--- src/rtl/ofdm_symbol_scheduler_if.sv ---
// Source-to-mapper byte handshake around the OFDM symbol scheduler.
// master is the scheduler side; slave is the source/mapper side.
interface ofdm_symbol_scheduler_if;
  logic [7:0] src_data;
  logic       src_valid;
  logic       src_ready;
  logic [7:0] m_data;
  logic       m_valid;
  logic       m_ready;
  logic       m_last;
  logic       m_sof;

  modport master (
    input  src_data, src_valid, m_ready,
    output src_ready, m_data, m_valid, m_last, m_sof
  );

  modport slave (
    output src_data, src_valid, m_ready,
    input  src_ready, m_data, m_valid, m_last, m_sof
  );
endinterface

--- src/rtl/ofdm_symbol_scheduler.sv ---
// Gates the source byte stream into whole OFDM symbols with a guard gap between them.
// Zero-latency pass-through in LOAD; the source is stalled (src_ready=0) in IDLE and GUARD.
module ofdm_symbol_scheduler #(
  parameter int BYTES_PER_SYM = 16,
  parameter int GUARD_CYCLES  = 48,
  parameter int SYM_CNT_W     = 8
) (
  input  logic                 aclk,
  input  logic                 aresetn,
  input  logic                 start,
  input  logic                 abort,
  input  logic [SYM_CNT_W-1:0] n_sym,
  ofdm_symbol_scheduler_if.master bus,
  output logic                 busy,
  output logic                 done,
  output logic [SYM_CNT_W-1:0] sym_idx
);

  localparam int BW = (BYTES_PER_SYM > 1) ? $clog2(BYTES_PER_SYM) : 1;
  localparam int GW = (GUARD_CYCLES > 1) ? $clog2(GUARD_CYCLES) : 1;
  localparam logic [BW-1:0]        LAST_BYTE  = BW'(BYTES_PER_SYM - 1);
  localparam logic [GW-1:0]        LAST_GUARD = GW'((GUARD_CYCLES > 0) ? GUARD_CYCLES - 1 : 0);
  localparam logic [BW-1:0]        BYTE_ONE   = BW'(1);
  localparam logic [GW-1:0]        GUARD_ONE  = GW'(1);
  localparam logic [SYM_CNT_W-1:0] SYM_ONE    = SYM_CNT_W'(1);
  localparam logic                 HAS_GUARD  = (GUARD_CYCLES > 0);

  typedef enum logic [1:0] {S_IDLE, S_LOAD, S_GUARD} state_t;

  state_t               r_state;
  state_t               w_state_nxt;
  logic [BW-1:0]        r_byte_cnt;
  logic [GW-1:0]        r_guard_cnt;
  logic [SYM_CNT_W-1:0] r_sym_idx;
  logic [SYM_CNT_W-1:0] r_n_sym;
  logic                 r_done;

  logic w_xfer;
  logic w_last;
  logic w_sym_end;
  logic w_frame_end;

  always_ff @(posedge aclk or negedge aresetn) begin
    if (!aresetn) r_state <= S_IDLE;
    else          r_state <= w_state_nxt;
  end

  always_comb begin
    w_state_nxt   = r_state;
    w_xfer        = 1'b0;
    w_last        = 1'b0;
    w_sym_end     = 1'b0;
    w_frame_end   = 1'b0;
    bus.m_data    = bus.src_data;
    bus.m_valid   = 1'b0;
    bus.src_ready = 1'b0;
    bus.m_last    = 1'b0;
    bus.m_sof     = 1'b0;
    case (r_state)
      S_IDLE: begin
        if (start && (n_sym != '0)) w_state_nxt = S_LOAD;
      end
      S_LOAD: begin
        w_last        = (r_byte_cnt == LAST_BYTE);
        bus.m_valid   = bus.src_valid;
        bus.src_ready = bus.m_ready;
        bus.m_last    = w_last;
        bus.m_sof     = (r_byte_cnt == '0) && (r_sym_idx == '0);
        w_xfer        = bus.src_valid & bus.m_ready;
        w_sym_end     = w_xfer & w_last;
        w_frame_end   = w_sym_end & (r_sym_idx == r_n_sym - SYM_ONE);
        if (w_frame_end)                 w_state_nxt = S_IDLE;
        else if (w_sym_end && HAS_GUARD) w_state_nxt = S_GUARD;
      end
      S_GUARD: begin
        if (r_guard_cnt == LAST_GUARD) w_state_nxt = S_LOAD;
      end
      default: w_state_nxt = S_IDLE;
    endcase
    // Abort wins over start and over a transfer completing this cycle.
    if (abort) w_state_nxt = S_IDLE;
  end

  always_ff @(posedge aclk or negedge aresetn) begin
    if (!aresetn) begin
      r_byte_cnt  <= '0;
      r_guard_cnt <= '0;
      r_sym_idx   <= '0;
      r_n_sym     <= '0;
      r_done      <= 1'b0;
    end else begin
      r_done <= 1'b0;
      if (abort) begin
        r_byte_cnt  <= '0;
        r_guard_cnt <= '0;
        r_sym_idx   <= '0;
      end else begin
        if (r_state == S_IDLE && start) begin
          r_n_sym <= n_sym;
          if (n_sym == '0) r_done <= 1'b1;
        end
        if (w_xfer) r_byte_cnt <= w_last ? '0 : r_byte_cnt + BYTE_ONE;
        if (w_sym_end) r_sym_idx <= w_frame_end ? '0 : r_sym_idx + SYM_ONE;
        if (w_frame_end) r_done <= 1'b1;
        if (r_state == S_GUARD)
          r_guard_cnt <= (r_guard_cnt == LAST_GUARD) ? '0 : r_guard_cnt + GUARD_ONE;
      end
    end
  end

  assign busy    = (r_state != S_IDLE);
  assign done    = r_done;
  assign sym_idx = r_sym_idx;

endmodule

--- src/flat_wrapper.sv ---
// flat-port wrapper written by rule: the top's interface ports become plain ports
module ofdm_symbol_scheduler_flat 
#(
  parameter int BYTES_PER_SYM = 16,
  parameter int GUARD_CYCLES  = 48,
  parameter int SYM_CNT_W     = 8
)
  (aclk, aresetn, start, abort, n_sym, busy, done, sym_idx, bus_src_data, bus_src_valid, bus_m_ready, bus_src_ready, bus_m_data, bus_m_valid, bus_m_last, bus_m_sof);
  ofdm_symbol_scheduler_if bus_i ();
  input  logic aclk;
  input  logic aresetn;
  input  logic start;
  input  logic abort;
  input  logic [SYM_CNT_W-1:0] n_sym;
  output logic busy;
  output logic done;
  output logic [SYM_CNT_W-1:0] sym_idx;
  input wire logic [$bits(bus_i.src_data)-1:0] bus_src_data;
  input wire logic [$bits(bus_i.src_valid)-1:0] bus_src_valid;
  input wire logic [$bits(bus_i.m_ready)-1:0] bus_m_ready;
  output wire logic [$bits(bus_i.src_ready)-1:0] bus_src_ready;
  output wire logic [$bits(bus_i.m_data)-1:0] bus_m_data;
  output wire logic [$bits(bus_i.m_valid)-1:0] bus_m_valid;
  output wire logic [$bits(bus_i.m_last)-1:0] bus_m_last;
  output wire logic [$bits(bus_i.m_sof)-1:0] bus_m_sof;
  assign bus_i.src_data = bus_src_data;
  assign bus_i.src_valid = bus_src_valid;
  assign bus_i.m_ready = bus_m_ready;
  assign bus_src_ready = bus_i.src_ready;
  assign bus_m_data = bus_i.m_data;
  assign bus_m_valid = bus_i.m_valid;
  assign bus_m_last = bus_i.m_last;
  assign bus_m_sof = bus_i.m_sof;
  ofdm_symbol_scheduler #(.BYTES_PER_SYM(BYTES_PER_SYM), .GUARD_CYCLES(GUARD_CYCLES), .SYM_CNT_W(SYM_CNT_W)) u_core (.aclk(aclk), .aresetn(aresetn), .start(start), .abort(abort), .n_sym(n_sym), .bus(bus_i), .busy(busy), .done(done), .sym_idx(sym_idx));
endmodule
--- config.mk ---
export PLATFORM = ihp-sg13g2
export DESIGN_NAME = ofdm_symbol_scheduler_flat
export DESIGN_NICKNAME = d
export VERILOG_FILES = /design/src/rtl/ofdm_symbol_scheduler_if.sv /design/src/rtl/ofdm_symbol_scheduler.sv /design/src/flat_wrapper.sv
export SDC_FILE = /design/constraint.sdc
export NUM_CORES = 1
export LEC_CHECK = 0
export BUFFER_PORTS_ARGS = -buffer_cell sg13g2_buf_4
export CORE_UTILIZATION = 55
export DETAILED_ROUTE_END_ITERATION = 8
export PLACE_DENSITY = 0.83
export SYNTH_ARGS = -nofsm -noshare
export SYNTH_HDL_FRONTEND = slang
export SYNTH_SLANG_ARGS = --single-unit
--- constraint.sdc ---
create_clock -name aclk -period 2.85 [get_ports aclk]
set_clock_uncertainty 0.1 [all_clocks]
set_input_delay 0.285 -clock aclk [delete_from_list [all_inputs] [get_ports aclk]]
set_output_delay 0.285 -clock aclk [all_outputs]
set_load 0.01 [all_outputs]
==> metrics.md <==
| Metric | Value |
|---|---|
| Number of hold-slack violations in the final timing report | 0 |
| Number of H-tree branching levels | 3 |
| Placed instance count | 201 |
| DIE HEIGHT | 108 um |
| Area share of the leading cell type in the synthesized netlist | 48.1% |
| Portion of the clock cycle consumed by the worst path in the final layout | 59.6% |
| Number of max-cap violations | 0 |
| Leading cell type in the layout, fill and taps excluded | sg13g2_buf_4 |
| Sink count of the clock tree | 29 |
| VDD IR max | 1.25 mV |
| Register area share after synthesis | 48.1% |
| Wire length on Metal4 | 244 um |
| Mean instance size in the synthesized netlist | 16.7 um^2 |
| Start point of the worst min-delay path | abort |
| Worst R2R Start | u_core.r_n_sym[1] |
| Metal3 Routed Length | 2220 um |
| Reported leakage power | 129 nW |
| Compound-gate portion of the synthesized area | 5.03% |
| Buffer and inverter count on the worst path | 0 |
| Delay contributed by the slowest stage of the critical path | 0.36 ns |
| Sequential cell fraction of total power | 65.5% |
| Count of antenna diodes in the layout | 0 |
| Gr usage total | 7.09% |
| Final slew viol count | 0 |
| Post-route Metal2 wirelength | 2940 um |
| Vias/cell | 6.41 |
| Final-stage net count | 234 |
| Mux contribution to synthesized area | 6.82% |
| Proportion of total power due to net switching | 17.4% |
| Combinational power share | 10.5% |
| Register-to-Register Path Depth | 6 |
| Power per unit of standard cell area | 262 nW/um^2 |
| Cell internal power dissipation | 0.751 mW |
| Part of the power in the clock network | 24.0% |
| Most used cell along the critical path | sg13g2_nor4_2 |
| Synth-to-layout area growth | 17.5% |
| Req. time, crit path | 2.84 ns |
| Drt drc | 0 |
| Number of placement rows | 19 |
| Crit start category | flip-flop |
| Starting Density | 56.4% |
| Vias in the first global route | 1443 |
| Proportion of layout cells with a drive suffix above 1 | 20.7% |
| Clock network latency to the later pin of the worst-skew pair | 0.22 ns |
| Count of final setup violators | 0 |
| Combinational family with the most area after synthesis | simple AND/OR/NAND/NOR gates |
| Final Critical Period | 1.70 ns |
| Crit end category | flip-flop |
| Status | finished, final reports clean |
| Ordered list of cells on the worst path | nor4_2, xnor2_1, nor4_2, nand4_1, o21ai_1, nor2_1 |
| Post-synthesis simple-gate area fraction | 26.7% |
| Post-synthesis cell type with the largest combined area | sg13g2_dfrbpq_1 |
| Cell count after synthesis | 177 |
| Area of the core region | 5240 um^2 |
| Highest-count cells in the layout ignoring fill and taps | sg13g2_buf_4, sg13g2_dfrbpq_1, sg13g2_nor2_1 |
| Final ANT Viol Nets | 0 |
| Yosys warnings | 1 |
| #FFs+latches synth | 29 |
| Hold bufs inserted after CTS | 0 |
| Wire length of the first global-routing pass | 9240 um |
| DRT iter0 DRCs | 111 |
| Number of distinct library cell variants in the gate-level netlist after synthesis | 30 |
| Routed wire length per instance | 25.4 um |
| Worst slew pin tran | 0.357 ns |
| Clock tree from TritonCTS | done |
| Top achievable clock speed | 589 MHz |
| Final cell count without fillers | 213 |
| Number of setup buffers added after CTS | 0 |
| Critical path's top delay family | simple AND/OR/NAND/NOR gates |
| Total number of vias | 1366 |
| HPWL after detailed placement | 4300 um |
| Initial antenna violation count | 0 |
| Pin count of the biggest net entering global routing | 9 |
| Critical Setup Path Class | reg -> reg |
| HP Class | in -> reg |
| Share of the core filled with cells in the final layout | 66.2% |
| Commonest register cell after synthesis | sg13g2_dfrbpq_1 |
| Main area contributors after synthesis | sg13g2_dfrbpq_1, sg13g2_xnor2_1, sg13g2_mux2_1 |
| Cell depth of the worst min-delay path | 2 |
| Pins over their fanout limit | 0 |
| Share of the synthesized netlist area taken by xor and xnor gates | 9.83% |
| Critical path data arrival time | 1.68 ns |
| TAP cells | 0 |
| Routed WL | 5410 um |
| Port Buffer Count | 27 |
| Post-Syn Area | 2950 um^2 |
| Clock edge transition at the registers on the reported setup and hold paths | 0.04 ns |
| Worst-case headroom to the max-slew limit | 85.7% |
| DR pass1 iterations | 4 |
| Die Width | 108 um |
| Final global-route overflow total | 0 |
| Net count after synthesis | 199 |
| Area enclosed by the die boundary | 11700 um^2 |
| Clock Path Buffers | 2 |
| Register-to-register setup slack | 1.15 ns |
| Boundary Pins | 44 |
| Switching pwr | 0.158 mW |
| Inserted Clock Buffers | 9 |
| Buffer type at the clock tree root | sg13g2_buf_4 |
| Quantity of gates resized following cts | 0 |
| Worst-path fanout max | 7 |
| Worst r2r dst | u_core.sym_idx[6] |
| RSZ-0062 raised after global routing | false |
| Critical Path Slowest Stage Cell | sg13g2_o21ai_1 |
| Placer congestion estimate | 0.500 |
| Tot Pwr | 0.909 mW |
| Worst Hold End | u_core.sym_idx[0] |
| Final sum of negative setup slack | 0 ns |
-- sequential cells by signal (all words and copies together), names as in the netlist --
register / count
u_core.done: 1
u_core.r_byte_cnt: 4
u_core.r_guard_cnt: 6
u_core.r_n_sym: 8
u_core.r_state: 2
u_core.sym_idx: 8
-- logic make-up after synthesis --
family | count (synthesis)
buf+inv | 16
flops | 29
xor+xnor | 20
simple gates | 85
compound gates | 16
mux | 11
-- per-layer routing --
metal	global-route usage [%]	up-vias	share of wire [%]
Metal1	-	686	-
Metal4	0.163	2	4.5
Metal2	19.1	626	54
Metal5	0	-	0.15
Metal3	10.3	52	41
-- cell usage after synthesis, types with 2 or more instances --
library cell / count
sg13g2_a21oi_1: 5
sg13g2_a22oi_1: 2
sg13g2_and2_1: 3
sg13g2_buf_1: 10
sg13g2_dfrbpq_1: 29
sg13g2_inv_1: 6
sg13g2_mux2_1: 10
sg13g2_nand2_1: 10
sg13g2_nand2b_1: 11
sg13g2_nand3_1: 8
sg13g2_nand4_1: 2
sg13g2_nor2_1: 21
sg13g2_nor2b_1: 6
sg13g2_nor3_1: 5
sg13g2_nor4_1: 6
sg13g2_nor4_2: 2
sg13g2_o21ai_1: 9
sg13g2_or2_1: 2
sg13g2_xnor2_1: 13
sg13g2_xor2_1: 7
-- stage by stage --
| step | hold WS, ns | cell area, um^2 | setup WS, ns |
|---|---|---|---|
| 6_report | 0.127 | 3470 | 1.15 |
| 5_1_grt | 0.109 | 3470 | 1.01 |
| 4_1_cts | 0.122 | 3470 | 1.18 |
| 3_5_place_dp | 0.212 | 3320 | 1.17 |
| 3_3_place_gp | 0.191 | 3320 | 1.31 |
| 2_1_floorplan | 0.177 | 2950 | 1.45 |
-- power by group through the flow --
| stage | registers (mW) | clock network, mW | logic [mW] |
|---|---|---|---|
| after floorplan | 0.596 | 0 | 0.0662 |
| after global placement | 0.600 | 0 | 0.0907 |
| after detailed placement | 0.601 | 0 | 0.0949 |
| after CTS | 0.595 | 0.221 | 0.0954 |
| after global routing | 0.598 | 0.241 | 0.105 |
| final | 0.596 | 0.218 | 0.0952 |
-- worst max path at each step --
stage	startpoint	to	slack [ns]	cells after the start
3_5_place_dp	bus_m_ready	u_core.sym_idx[6]	1.17	6
2_1_floorplan	u_core.r_n_sym[1]	u_core.sym_idx[1]	1.45	6
6_report	u_core.r_n_sym[1]	u_core.sym_idx[6]	1.15	6
5_1_grt	u_core.r_n_sym[1]	u_core.sym_idx[6]	1.01	6
4_1_cts	u_core.r_n_sym[1]	u_core.sym_idx[6]	1.18	6
3_3_place_gp	bus_m_ready	u_core.sym_idx[4]	1.31	6
-- worst register-to-register path, delay by kind of cell, from the launching register on --
family | cells | stage delay (ns)
and+or+nand+nor | 4 | 0.76
AOI/OAI and AO/OA | 1 | 0.36
DFF | 1 | 0.21
xor gates and xnor gates | 1 | 0.13
-- final cells by class --
cell class | instances | area, um^2
clock buffer | 9 | 131
clock inverter | 3 | 16.3
fill | 271 | 1770
inverter | 6 | 32.7
multi-input combinational | 132 | 1430
sequential | 29 | 1420
timing repair buffer | 34 | 443
Power figures use the tool's default switching activity.
